[config.mk]
export PLATFORM = ihp-sg13g2
export DESIGN_NAME = div_ctrl
export DESIGN_NICKNAME = d
export VERILOG_FILES = /design/src/rtl/div_pkg.sv /design/src/rtl/div_iter_counter.sv /design/src/rtl/div_ctrl.sv
export SDC_FILE = /design/constraint.sdc
export NUM_CORES = 1
export LEC_CHECK = 0
export BUFFER_PORTS_ARGS = -buffer_cell sg13g2_buf_2
export CELL_PAD_IN_SITES_DETAIL_PLACEMENT = 0
export CELL_PAD_IN_SITES_GLOBAL_PLACEMENT = 1
export CORE_AREA = 20 20 83 86
export CTS_CLUSTER_SIZE = 5
export DETAILED_ROUTE_END_ITERATION = 12
export DIE_AREA = 0 0 103 106
export PLACE_DENSITY_LB_ADDON = 0.1
export SLEW_MARGIN = 20
export SYNTH_ARGS = -nofsm -noshare
export SYNTH_HDL_FRONTEND = slang
export SYNTH_SLANG_ARGS = --single-unit
[constraint.sdc]
create_clock -name clk -period 2.45 [get_ports clk]
set_clock_uncertainty 0.2 [all_clocks]
set_input_delay 0.245 -clock clk [delete_from_list [all_inputs] [get_ports clk]]
set_output_delay 0.245 -clock clk [all_outputs]
set_load 0.01 [all_outputs]
[src/rtl/div_pkg.sv]
// Shared types and constants for the restoring divider control path.
package div_pkg;
  localparam int   DIV_WIDTH = 32;
  localparam logic ALU_SUB   = 1'b1;
  localparam logic ALU_ADD   = 1'b0;

  typedef enum logic [2:0] {
    IDLE  = 3'd0,
    LOAD  = 3'd1,
    SUB   = 3'd2,
    TEST  = 3'd3,
    FINAL = 3'd4,
    DONE  = 3'd5
  } div_state_e;
endpackage

[src/rtl/div_iter_counter.sv]
// Iteration counter: clears on load, bumps once per TEST, flags the last pass.
module div_iter_counter #(
  parameter int WIDTH = 32,
  parameter int CNT_W = 6
) (
  input  logic             clk,
  input  logic             Reset,
  input  logic             clr,
  input  logic             inc,
  output logic [CNT_W-1:0] cnt,
  output logic             last
);
  always_ff @(posedge clk or posedge Reset) begin
    if (Reset)    cnt <= '0;
    else if (clr) cnt <= '0;
    else if (inc) cnt <= cnt + 1'b1;
  end

  assign last = (cnt == CNT_W'(WIDTH - 1));
endmodule

[src/rtl/div_ctrl.sv]
// Sequencing FSM for the restoring divider: load, WIDTH x (sub, test), final shift, done.
module div_ctrl
  import div_pkg::*;
#(
  parameter int WIDTH = DIV_WIDTH,
  parameter int CNT_W = 6
) (
  input  logic             clk,
  input  logic             Reset,
  input  logic             Start,
  input  logic             Rem_sign,
  output logic             W_ctrl,
  output logic             ALU_op,
  output logic             Rem_write,
  output logic             Shift_left,
  output logic             Shift_in_bit,
  output logic             Final_shr,
  output logic             Busy,
  output logic             Done,
  output logic [CNT_W-1:0] Iter_cnt
);
  div_state_e state, state_n;
  logic       last;

  div_iter_counter #(.WIDTH(WIDTH), .CNT_W(CNT_W)) u_cnt (
    .clk   (clk),
    .Reset (Reset),
    .clr   (state == LOAD),
    .inc   (state == TEST),
    .cnt   (Iter_cnt),
    .last  (last)
  );

  always_ff @(posedge clk or posedge Reset) begin
    if (Reset) state <= IDLE;
    else       state <= state_n;
  end

  always_comb begin
    state_n = IDLE;
    case (state)
      IDLE:    state_n = Start ? LOAD : IDLE;
      LOAD:    state_n = SUB;
      SUB:     state_n = TEST;
      TEST:    state_n = last ? FINAL : SUB;
      FINAL:   state_n = DONE;
      DONE:    state_n = IDLE;
      default: state_n = IDLE;
    endcase
  end

  // Only the TEST decisions look at Rem_sign; everything else decodes the state.
  always_comb begin
    W_ctrl       = 1'b0;
    ALU_op       = ALU_ADD;
    Rem_write    = 1'b0;
    Shift_left   = 1'b0;
    Shift_in_bit = 1'b0;
    Final_shr    = 1'b0;
    Busy         = 1'b0;
    Done         = 1'b0;
    case (state)
      LOAD: begin
        W_ctrl = 1'b1;
        Busy   = 1'b1;
      end
      SUB: begin
        ALU_op    = ALU_SUB;
        Rem_write = 1'b1;
        Busy      = 1'b1;
      end
      TEST: begin
        Busy         = 1'b1;
        Shift_left   = 1'b1;
        ALU_op       = ALU_ADD;
        Rem_write    = Rem_sign;
        Shift_in_bit = ~Rem_sign;
      end
      FINAL: begin
        Final_shr = 1'b1;
        Busy      = 1'b1;
      end
      DONE:    Done = 1'b1;
      default: ;
    endcase
  end
endmodule
; Word-level counts from Yosys, hierarchy flattened
; Cells that the tools add are included.
[word_totals]
register_bits = 9
in_bits = 4
output_inout_bits = 14
[op_classes]
reduce_logical = 3
mux = 13
addsub = 1
n_eq_ne = 6
bitwise = 1
[ops]
columns = cell, n
row1 = case mux 3 bit (5 select lines), 1
row2 = two-way mux 6 bit, 2
row3 = two-way mux 1 bit, 8
row4 = "adder 6 x 1 -> 6 bit, second input constant", 1
row5 = "equality test 3 x 2 -> 1 bit, second input constant", 2
row6 = "equality test 3 bit, second input constant", 2
row7 = "equality test 6 x 5 -> 1 bit, second input constant", 1
row8 = OR reduction 4 bit, 1
row9 = "equality test 3 x 1 -> 1 bit, second input constant", 1
row10 = logical NOT 3 bit, 1
row11 = two-way mux 3 bit, 1
row12 = case mux 1 bit (2 select lines), 1
row13 = nonzero test 2 bit, 1
row14 = NOT 1 bit, 1

; Depth between registers and ports, before layout
; Gate-level depths: netlist (run 1).
[depth]
word_depth = 3
mapped_depth = 4

; By module
; From an unflattened synthesis (run 1), not the netlist that was laid out.
[hier_totals]
cells_unflattened = 53
area_unflattened_um2 = 870.9
[by_module_without_submodules]
columns = mod, area_per_inst_um2, seq_area_each_um2, n_inst, cells_each
row1 = div_iter_counter, 508.0, 293.9, 1, 28
row2 = div_ctrl, 362.9, 147.0, 1, 25

; Least setup slack after synthesis (run 1)
; No wires, ideal clock.
[synth_timing]
kind = register -> register
from = register u_cnt.cnt[1]
to = register u_cnt.cnt[5]
t_required_ps = 2130
arrival_ps = 679
slack_ps = 1451
path_stages_with_launch = 4
cell_sequence = dfrbpq_1 -> nand4_1 -> or4_1 -> nand3_1
[synth_between]
elab_chain_len = 3
[synth_rtl]
columns = item, line_no
row1 = "start, declared", div_iter_counter.sv:10  ; output logic [CNT_W-1:0] cnt,
row2 = "start signal, assigned", div_iter_counter.sv:16  ; else if (inc) cnt <= cnt + 1'b1;
row3 = adder 6 x 1 -> 6 bit, div_iter_counter.sv:16
row4 = two-way mux 6 bit, div_iter_counter.sv:16
row5 = two-way mux 6 bit, div_iter_counter.sv:15  ; else if (clr) cnt <= '0;
; Every way passes these cells. The select of a mux whose other input is x is not followed.
; A chain may end at the register's enable or synchronous reset.

; Worst setup path after layout (run 1)
[layout_timing]
from = register state[2]
to = output port W_ctrl
[layout_between]
elab_chain_len = 2
[layout_rtl]
columns = item, line_no
row1 = "start, declared", div_ctrl.sv:22  ; div_state_e state, state_n;
row2 = "start signal, assigned", div_ctrl.sv:36  ; else state <= state_n;
row3 = equality test 3 x 1 -> 1 bit, div_ctrl.sv:62  ; case (state)
row4 = two-way mux 1 bit, div_ctrl.sv:62
row5 = "end, declared", div_ctrl.sv:12  ; output logic W_ctrl,
; Every way passes these cells.

==> impl_metrics.env, run 1 <==
export IMPL_crit_family="buffers and inverters"
export IMPL_min_period_ns=1.40
export IMPL_netSwitchingFraction_pct=31.7
export IMPL_die_height_um=106
export IMPL_yosys_warning_total=1
export IMPL_synth_top_cells_by_area="sg13g2_dfrbpq_1 (44%), sg13g2_nor2b_1 (4.6%), sg13g2_a21o_1 (3.8%)"
export IMPL_stages_on_worst_setup_path=5
export IMPL_pwr_share_seq_pct=53.0
export IMPL_postCtsHoldBufs=0
export IMPL_worstSkewPairLatency_ns=0.16
export IMPL_metal4WireLength_um=0
export IMPL_rsz0062_at_grt="no"
export IMPL_max_slew_margin_rel_pct=90.7
export IMPL_cts_sinks=9
export IMPL_synth_distinct_cells=26
export IMPL_synth_compound_area_share_pct=11.3
export IMPL_synthCells=65
export IMPL_synth_area_per_cell_um2=15.3
export IMPL_grt_max_degree=9
export IMPL_drive_gt1_share_pct=25.0
export IMPL_grt_pass1_vias=504
export IMPL_setup_ws_ns=1.05
export IMPL_drt_drc_violations_left=0
export IMPL_critPathMaxStageDelay_ns=0.22
export IMPL_timing_critical_path_buf_inv=3
export IMPL_cts_path_max_buffers=2
export IMPL_post_synthesis_share_of_cell_area_spent_on_and_or_nand_and_nor_gates_pct=35.7
export IMPL_initial_core_util_pct=26.4
export IMPL_global_route_usage_total_pct=2.93
export IMPL_timing_setup_critical_path_class="register to primary output"
export IMPL_fp_dieW_um=103
export IMPL_globalplace_congestion=0.503
export IMPL_place_inst=84
export IMPL_hold_viol=0
export IMPL_placement_rows=16
export IMPL_layout_cell_area_non_filler_mm2=0.00117
export IMPL_stdcell_count=88
export IMPL_synth_comb_area_leader="simple AND/OR/NAND/NOR gates"
export IMPL_tightest_slew_ns=0.234
export IMPL_cts_reportedPaths_clkPinSlew_ns=0.06
export IMPL_fmax_ghz=0.715
export IMPL_fin_total_pwr_uw=569
export IMPL_synthToLayoutAreaGrowth_pct=17.9
export IMPL_wl_metal2_mm=1.14
export IMPL_timing_critical_path_mode_cell="sg13g2_buf_1"
export IMPL_clock_power_share_pct=10.5
export IMPL_layout_nets=93
export IMPL_antenna_found_initial=0
export IMPL_cts_resized=0
export IMPL_htree_levels=1
export IMPL_routed_wire_length_mm=2.01
export IMPL_grt_first_pass_wirelength_mm=3.31
export IMPL_ant_nets=0
export IMPL_max_fanout_violation_count=0
export IMPL_post_synth_top_area_fraction_pct=44.3
export IMPL_number_of_iterations_in_the_first_detailed_routing_pass=3
export IMPL_route_detailed_vias_per_inst=5.27
export IMPL_power_switching_uw=181
export IMPL_p_int_uw=388
export IMPL_run_status="completed"
export IMPL_report_final_setup_viol=0
export IMPL_path_cells="buf_1 > nand2b_2 > buf_1 > nor2_1 > buf_2"
export IMPL_root_buffer="sg13g2_buf_2"
export IMPL_diodes=0
export IMPL_fp_coreArea_mm2=0.00377
export IMPL_min_delay_path_depth=3
export IMPL_tapcell_inserted=0
export IMPL_power_density_cell_area_mw_per_mm2=485
export IMPL_ir_drop_mv=3.06
export IMPL_design_portCount=18
export IMPL_max_cap_violations=0
export IMPL_drt_wirelength_per_cell_um=22.9
export IMPL_arr_time_crit_path_ns=0.95
export IMPL_dp_hpwl_mm=1.64
export IMPL_syn_num_nets=69
export IMPL_fp_dieArea_mm2=0.0109
export IMPL_tritoncts="built"
export IMPL_timing_reg2reg_worst_path_depth=5
export IMPL_class_of_the_most_critical_hold_timing_path="input port to register"
export IMPL_synth_seq_cells=9
export IMPL_combined_area_of_all_synthesized_cells_um2=996
export IMPL_via_count=464
export IMPL_tritoncts_num_buffers=3
export IMPL_detailedRoute_firstIterationViolations=14
export IMPL_slew_viol_final=0
export IMPL_static_leakage_power_uw=0.165
export IMPL_synth_largest_area_cell="sg13g2_dfrbpq_1"
export IMPL_post_synth_xor_area_fraction_pct=1.46
export IMPL_synth_sequential_area_ratio_pct=44.3
export IMPL_dr_wl_metal3_um=874
export IMPL_globalRoute_totalOverflow=0
export IMPL_post_route_period_util_pct=57.1
export IMPL_yosys_mux_area_fraction_pct=0
export IMPL_cp_slowest_cell="sg13g2_dfrbpq_1"
export IMPL_combinational_share_of_power_pct=36.5
export IMPL_critical_path_max_fanout=8
export IMPL_post_dp_cell_area_mm2=0.00114
export IMPL_worstPathRequired_ns=2.01
export IMPL_cts_setup_buffers=0
export IMPL_startpoint_kind_of_the_worst_setup_timing_path="register"
export IMPL_port_buffers=17
export IMPL_place_worst_setup_slack_ns=1.23
export IMPL_tns_ns=0
export IMPL_end_kind="primary output"
[metal layers]
layer / global-route usage [%] / vias up / share of wire, %
Metal4: 0 / 0 / 0
Metal5: 0 / - / 0
Metal1: - / 278 / -
Metal3: 4.51 / 0 / 43
Metal2: 7.68 / 186 / 57
[logic make-up after synthesis]
group	after synthesis
xor+xnor	1
flops	9
simple gates	36
compound gates	11
buf+inv	8
[power by group through the flow]
stage          combinational [uW]  sequential (uW)  clock (uW)
2_1_floorplan                 143              304           0
3_3_place_gp                  218              306           0
3_5_place_dp                  213              307           0
4_1_cts                       215              303        62.1
5_1_grt                       240              310        69.8
6_report                      208              302        60.0
[worst paths after layout]
kind / start / end / slack, ns
max: state[2] / W_ctrl / 1.05
min: Start / state[0] / 0.08
max reg2reg: state[2] / u_cnt.cnt[5] / 1.28
min reg2reg: state[2] / state[1] / 0.16
max in group asynchronous: Reset / u_cnt.cnt[3] / 1.66
min in group asynchronous: Reset / state[2] / 0.14
[final cells by class]
type,count,area [um2]
clock buffer,3,27.2
clock inverter,1,5.44
fill,264,2600
inverter,5,27.2
multi-input combinational,48,483
sequential,9,441
timing repair buffer,22,191
[layout by cell type, fill, tap and decap left out]
master,count
sg13g2_buf_2,20
sg13g2_dfrbpq_1,9
sg13g2_inv_1,6
sg13g2_nand2_1,5
sg13g2_nor2_1,5
sg13g2_nor2b_1,5
sg13g2_buf_1,5
sg13g2_a21oi_1,4
sg13g2_a21o_1,3
sg13g2_o21ai_1,3
sg13g2_nand3_1,3
sg13g2_and3_1,3
sg13g2_nor3_1,2
sg13g2_and2_1,2
sg13g2_nand2b_1,2
sg13g2_nor4_1,2
sg13g2_nand4_1,1
sg13g2_nand2b_2,1
sg13g2_nand3b_1,1
sg13g2_nor4_2,1
sg13g2_or2_1,1
sg13g2_xnor2_1,1
sg13g2_or4_1,1
sg13g2_a22oi_1,1
sg13g2_or3_1,1
[flip-flops by register name, summed over array words and instances (netlist names)]
| signal | cells |
|---|---|
| u_cnt.cnt | 6 |
| state | 3 |
[Yosys cell counts, drive strengths merged]
master	n
a22oi	1
nor2	5
nor3	2
nand3b	1
nor4	3
buf	3
nand2b	3
and2	2
and3	3
nor2b	5
or4	1
xnor2	1
dfrbpq	9
a21o	3
o21ai	3
inv	5
nand2	5
nand3	3
nand4	1
or3	1
or2	1
a21oi	4
[metrics by stage]
stage | utilization, % | hold slack, ns
floorplan | - | 0.135
global placement | 30.2 | 0.147
detailed placement | 30.2 | 0.144
CTS | 31.1 | 0.0812
global route | 31.1 | 0.0697
finish | 31.1 | 0.0788
[worst reg2reg max path, delay by kind of cell (launching register included)]
family	cells	stage delay, ns
DFF	1	0.21
buffers and inverters	2	0.28
and+or+nand+nor	3	0.37
(Power assumes the default switching activity.)
==> run 2, diff against run 1 <==
--- a/config.mk
+++ b/config.mk
@@ -5,6 +5,7 @@
 export SDC_FILE = /design/constraint.sdc
 export NUM_CORES = 1
 export LEC_CHECK = 0
+export ABC_AREA = 1
 export BUFFER_PORTS_ARGS = -buffer_cell sg13g2_buf_2
 export CELL_PAD_IN_SITES_DETAIL_PLACEMENT = 0
 export CELL_PAD_IN_SITES_GLOBAL_PLACEMENT = 1
==> constraint.sdc (replaced) <==
create_clock -name clk -period 1.4 [get_ports clk]
set_clock_uncertainty 0.2 [all_clocks]
set_input_delay 0.14 -clock clk [delete_from_list [all_inputs] [get_ports clk]]
set_output_delay 0.14 -clock clk [all_outputs]
set_load 0.01 [all_outputs]
==> run 2 against run 1 <==
Via count is 8.6% lower; core utilization is 2.1 points lower; highest routed layer is now Metal4; area after synthesis is 11% lower; combinational power is 96% lower; largest power group unchanged; non-clock buffer count down 3; hold slack about the same.
==> impl_metrics.env, run 2 <==
export IMPL_run_status="completed"
export IMPL_cts_path_max_buffers=2
export IMPL_synth_largest_area_cell="sg13g2_dfrbpq_1"
export IMPL_combinational_share_of_power_pct=1.9
export IMPL_route_detailed_vias_per_inst=4.99
export IMPL_post_synth_top_area_fraction_pct=49.9
export IMPL_end_kind="primary output"
export IMPL_dp_hpwl_mm=1.54
export IMPL_root_buffer="sg13g2_buf_2"
export IMPL_timing_critical_path_mode_cell="sg13g2_inv_1"
export IMPL_arr_time_crit_path_ns=0.87
export IMPL_power_density_cell_area_mw_per_mm2=401
export IMPL_global_route_usage_total_pct=2.49
export IMPL_cts_reportedPaths_clkPinSlew_ns=0.05
export IMPL_synth_seq_cells=9
export IMPL_post_route_period_util_pct=86.2
export IMPL_synth_area_per_cell_um2=14.3
export IMPL_worstSkewPairLatency_ns=0.15
export IMPL_class_of_the_most_critical_hold_timing_path="input port to asynchronous set/reset pin"
export IMPL_placement_rows=16
export IMPL_critPathMaxStageDelay_ns=0.22
export IMPL_report_final_setup_viol=0
export IMPL_most_common_layout_cells="sg13g2_buf_2 (20), sg13g2_inv_1 (10), sg13g2_nand2_1 (9), sg13g2_dfrbpq_1 (9), sg13g2_nor2_1 (8)"
export IMPL_regToRegEndpoint="u_cnt.cnt[5]"
export IMPL_rsz0062_at_grt="no"
export IMPL_regMostFlops="u_cnt.cnt"
export IMPL_synth_ff_type="sg13g2_dfrbpq_1"
export IMPL_pwr_share_seq_pct=76.1
export IMPL_drt_wirelength_per_cell_um=21.0
export IMPL_critical_path_max_fanout=4
export IMPL_synth_distinct_cells=17
export IMPL_fp_coreArea_mm2=0.00377
export IMPL_max_fanout_violation_count=0
export IMPL_critPathLaunch="state[1]"
export IMPL_timing_setup_critical_path_class="register to primary output"
export IMPL_drt_drc_violations_left=0
export IMPL_synth_sequential_area_ratio_pct=49.9
export IMPL_yosys_warning_total=1
export IMPL_path_cells="inv_2 > nor2_2 > inv_1 > nor2_1 > inv_1 > nand3_1 > buf_2"
export IMPL_design_portCount=18
export IMPL_synthCells=62
export IMPL_grt_pass1_vias=470
export IMPL_max_cap_violations=0
export IMPL_fmax_ghz=0.829
export IMPL_timing_rr_start="state[0]"
export IMPL_reg2reg_slack_ns=0.40
export IMPL_static_leakage_power_uw=0.169
export IMPL_fp_dieW_um=103
export IMPL_power_switching_uw=55.8
export IMPL_layout_nets=90
export IMPL_tritoncts_num_buffers=3
export IMPL_synth_top_cells_by_area="sg13g2_dfrbpq_1 (50%), sg13g2_nand2_1 (7.4%), sg13g2_nor2_1 (6.6%)"
export IMPL_cts_setup_buffers=0
export IMPL_timing_reg2reg_worst_path_depth=6
export IMPL_post_dp_cell_area_mm2=0.00105
export IMPL_die_height_um=106
export IMPL_yosys_top_cells_count="sg13g2_dfrbpq_1 (9), sg13g2_inv_1 (9), sg13g2_nand2_1 (9)"
export IMPL_antenna_found_initial=0
export IMPL_tightest_slew_ns=0.141
export IMPL_initial_core_util_pct=23.4
export IMPL_reg_largest_list="u_cnt.cnt x6, state x3"
export IMPL_worstPathRequired_ns=1.06
export IMPL_number_of_iterations_in_the_first_detailed_routing_pass=2
export IMPL_netSwitchingFraction_pct=12.7
export IMPL_combined_area_of_all_synthesized_cells_um2=884
export IMPL_globalplace_congestion=0.477
export IMPL_tns_ns=0
export IMPL_layout_commonest_cell="sg13g2_buf_2"
export IMPL_grt_first_pass_wirelength_mm=2.85
export IMPL_syn_num_nets=66
export IMPL_synthToLayoutAreaGrowth_pct=23.8
export IMPL_startpoint_kind_of_the_worst_setup_timing_path="register"
export IMPL_min_period_ns=1.21
export IMPL_slew_viol_final=0
export IMPL_ant_nets=0
export IMPL_hold_viol=0
export IMPL_via_count=424
export IMPL_port_buffers=17
export IMPL_tapcell_inserted=0
export IMPL_cp_slowest_cell="sg13g2_dfrbpq_1"
export IMPL_diodes=0
export IMPL_p_int_uw=383
export IMPL_routed_wire_length_mm=1.79
export IMPL_number_of_flip_flops_under_the_largest_register_name=6
export IMPL_fp_dieArea_mm2=0.0109
export IMPL_globalRoute_totalOverflow=0
export IMPL_htree_levels=1
export IMPL_max_slew_margin_rel_pct=94.4
export IMPL_clock_power_share_pct=22.0
export IMPL_detailedRoute_firstIterationViolations=24
export IMPL_tritoncts="built"
export IMPL_ir_drop_mv=1.25
export IMPL_grt_max_degree=7
export IMPL_cts_sinks=9
export IMPL_drive_gt1_share_pct=38.8
export IMPL_layout_cell_area_non_filler_mm2=0.00109
[run 2: changes by cell type after synthesis, moves of 4 or more]
cell,previous run,this run
sg13g2_inv_1,5,9
sg13g2_nor2b_1,5,1
sg13g2_nand2_1,5,9
sg13g2_nor2_2,0,4
[run 2: worst max path at each step]
stage,to,slack [ns],depth (start not counted)
finish,Busy,0.19,7
CTS,Busy,0.16,7
floorplan,Shift_in_bit,0.47,4
global route,Busy,0.06,7
detailed placement,Busy,0.35,7
global placement,Busy,0.31,7
[run 2: area by class of cell]
| class | instances | area, um2 |
|---|---|---|
| Clock buffer | 3 | 27.2 |
| Sequential cell | 9 | 441 |
| Inverter | 13 | 85.3 |
| Multi-Input combinational cell | 40 | 357 |
| Timing Repair Buffer | 19 | 178 |
| Clock inverter | 1 | 5.44 |
| Fill cell | 278 | 2680 |
[run 2: logic make-up (layout without fill, tap and decap cells)]
kind of cell / Yosys count / after routing / share of synthesized area, %
buf+inv: 13 / 36 / 9.65
flops: 9 / 9 / 49.9
simple gates: 34 / 34 / 33.3
compound gates: 6 / 6 / 7.19
[run 2: worst max-delay path: cells and delay by family, from the launching register on]
kind	cells	cell delay [ns]
AND/OR/NAND/NOR	3	0.23
buffers and inverters	4	0.27
flip-flops	1	0.22
[run 2: what timing repair did]
item | CTS | global route
hold endpoints to repair | 1 | 0
resized for setup | 0 | 0
hold buffers | 1 | 0
[run 2: metrics by stage]
step | std cells | hold slack (ns) | power [uW] | setup slack [ns] | utilization (%)
after floorplan | 62 | 0.0772 | 341 | 0.470 | -
after global placement | 80 | 0.105 | 346 | 0.310 | 27.7
after detailed placement | 80 | 0.110 | 346 | 0.347 | 27.7
after CTS | 85 | 0.0820 | 444 | 0.158 | 29.0
after global routing | 85 | 0.0897 | 454 | 0.0588 | 29.0
final | 85 | 0.0793 | 439 | 0.193 | 29.0
[run 2: per-layer routing]
metal / GRT usage, % / vias to the layer above / wire length [um]
Metal1: - / 245 / -
Metal2: 6.34 / 177 / 1000
Metal3: 3.98 / 2 / 779
Metal4: 0 / 0 / 5
Metal5: 0 / - / 0
[run 2: power by group through the flow]
| stage | Clock, uW | Combinational [uW] | Sequential, uW |
|---|---|---|---|
| 4_1_cts | 102 | 8.71 | 333 |
| 3_3_place_gp | 0 | 7.17 | 339 |
| 3_5_place_dp | 0 | 7.00 | 339 |
| 5_1_grt | 112 | 9.28 | 333 |
| 2_1_floorplan | 0 | 2.51 | 339 |
| 6_report | 96.3 | 8.40 | 334 |
==> run 3, diff against run 2 <==
==> constraint.sdc (replaced) <==
create_clock -name clk -period 1.4 [get_ports clk]
set_clock_uncertainty 0.2 [all_clocks]
set_input_delay 0.21 -clock clk [delete_from_list [all_inputs] [get_ports clk]]
set_output_delay 0.21 -clock clk [all_outputs]
set_load 0.01 [all_outputs]
==> run 3 against run 2 <==
Global-route usage up 0.067 points; cell area is 1.2% lower; die area stayed put; setup slack lost 0.056 ns; critical endpoint unchanged; largest power group unchanged; highest routed layer unchanged.
==> impl_metrics.env, run 3 (synthesized netlist as in run 2, its figures left out) <==
export IMPL_global_route_usage_total_pct=2.56
export IMPL_max_cap_violations=0
export IMPL_via_count=436
export IMPL_number_of_iterations_in_the_first_detailed_routing_pass=4
export IMPL_slew_viol_final=0
export IMPL_post_dp_cell_area_mm2=0.00105
export IMPL_ir_drop_mv=2.34
export IMPL_ant_nets=0
export IMPL_run_status="completed"
export IMPL_power_switching_uw=64.3
export IMPL_clock_power_share_pct=23.6
export IMPL_tapcell_inserted=0
export IMPL_startpoint_kind_of_the_worst_setup_timing_path="register"
export IMPL_timing_setup_critical_path_class="register to primary output"
export IMPL_tns_ns=0
export IMPL_cts_path_max_buffers=2
export IMPL_drive_gt1_share_pct=40.5
export IMPL_cts_reportedPaths_clkPinSlew_ns=0.05
export IMPL_grt_pass1_vias=465
export IMPL_synthToLayoutAreaGrowth_pct=22.4
export IMPL_die_height_um=106
export IMPL_drt_wirelength_per_cell_um=22.5
export IMPL_number_of_flip_flops_under_the_largest_register_name=6
export IMPL_reg_largest_list="u_cnt.cnt x6, state x3"
export IMPL_class_of_the_most_critical_hold_timing_path="input port to register"
export IMPL_route_detailed_vias_per_inst=5.19
export IMPL_most_common_layout_cells="sg13g2_buf_2 (20), sg13g2_inv_1 (10), sg13g2_nand2_1 (9), sg13g2_dfrbpq_1 (9), sg13g2_nor2_1 (7)"
export IMPL_regMostFlops="u_cnt.cnt"
export IMPL_place_worst_setup_slack_ns=0.257
export IMPL_design_portCount=18
export IMPL_cts_sinks=9
export IMPL_routed_wire_length_mm=1.89
export IMPL_pwr_share_seq_pct=74.9
export IMPL_netSwitchingFraction_pct=14.4
export IMPL_diodes=0
export IMPL_dr_wl_metal3_um=846
export IMPL_fp_coreArea_mm2=0.00377
export IMPL_tightest_slew_ns=0.143
export IMPL_layout_cell_area_non_filler_mm2=0.00108
export IMPL_min_period_ns=1.26
export IMPL_fmax_ghz=0.792
export IMPL_globalRoute_totalOverflow=0
export IMPL_root_buffer="sg13g2_buf_2"
export IMPL_postLayoutCoreUtil_pct=28.7
export IMPL_placement_rows=16
export IMPL_antenna_found_initial=0
export IMPL_postCtsHoldBufs=0
export IMPL_post_route_period_util_pct=90.2
export IMPL_drt_drc_violations_left=0
export IMPL_max_slew_margin_rel_pct=94.3
export IMPL_arr_time_crit_path_ns=0.85
export IMPL_detailedRoute_firstIterationViolations=29
export IMPL_tritoncts_num_buffers=3
export IMPL_layout_nets=89
export IMPL_globalplace_congestion=0.479
export IMPL_power_density_cell_area_mw_per_mm2=412
export IMPL_htree_levels=1
export IMPL_max_fanout_violation_count=0
export IMPL_fp_dieW_um=103
export IMPL_hold_viol=0
export IMPL_combinational_share_of_power_pct=1.5
export IMPL_worstSkewPairLatency_ns=0.16
export IMPL_layout_commonest_cell="sg13g2_buf_2"
export IMPL_port_buffers=17
export IMPL_initial_core_util_pct=23.4
export IMPL_fp_dieArea_mm2=0.0109
export IMPL_grt_max_degree=7
export IMPL_p_int_uw=381
export IMPL_end_kind="primary output"
export IMPL_dp_hpwl_mm=1.60
export IMPL_route_top_layer_used="Metal4"
export IMPL_critical_path_max_fanout=4
export IMPL_worstPathRequired_ns=0.99
export IMPL_tritoncts="built"
export IMPL_metal4WireLength_um=26
export IMPL_grt_first_pass_wirelength_mm=2.95
export IMPL_wl_metal2_mm=1.02
export IMPL_static_leakage_power_uw=0.169
export IMPL_rsz0062_at_grt="no"
export IMPL_setup_ws_ns=0.137
export IMPL_report_final_setup_viol=0
## run 3: cell count changes in the layout (fill, tap and decap cells not counted), sizes merged
cell / change
dlygate4sd3: -1
## run 3: area by class of cell
cell class	count	area [um2]
inverter	13	85.3
sequential	9	441
fill	281	2690
clock buffer	3	27.2
clock inverter	1	5.44
multi-input combinational	40	361
timing repair buffer	18	161
## run 3: worst max-delay path, stage by stage, from the launching register on
cell and delay, ns:
sg13g2_dfrbpq_1 0.22, sg13g2_inv_2 0.06, sg13g2_nor2_2 0.09, sg13g2_inv_1 0.05, sg13g2_nor2_2 0.07, sg13g2_inv_1 0.07
sg13g2_nand3_1 0.04, sg13g2_buf_2 0.09
## run 3: power groups by stage
stage / Clock [uW] / Combinational [uW] / Sequential [uW]
floorplan: 0 / 2.51 / 339
global placement: 0 / 7.21 / 339
CTS: 109 / 7.14 / 333
finish: 105 / 6.86 / 333
global route: 115 / 7.85 / 333
detailed placement: 0 / 7.11 / 339
## run 3: final timing paths
path / from / end / slack, ns / depth (start not counted)
max in group asynchronous: Reset / u_cnt.cnt[0] / 0.63 / 3
min: Start / state[0] / 0.07 / 3
min in group asynchronous: Reset / u_cnt.cnt[3] / 0.15 / 2
min reg2reg: u_cnt.cnt[3] / u_cnt.cnt[3] / 0.12 / 2
max reg2reg: state[0] / u_cnt.cnt[2] / 0.40 / 6
max: state[1] / Busy / 0.14 / 7
## run 3: what timing repair did
item                       in CTS  in global routing
resized for setup               0                  1
setup endpoints to repair       0                  1
setup buffers                   0                  0
## run 3: per-stage QoR
stage	total power, uW	std cells	hold slack, ns
2_1_floorplan	341	62	0.115
3_3_place_gp	346	80	0.105
3_5_place_dp	346	80	0.109
4_1_cts	449	84	0.0561
5_1_grt	456	84	0.0829
6_report	445	84	0.0655
## run 3: per-layer routing
metal | GRT usage, % | vias to the layer above
Metal1 | - | 242
Metal2 | 6.57 | 188
Metal3 | 4.05 | 6
Metal4 | 0 | 0
Metal5 | 0 | -
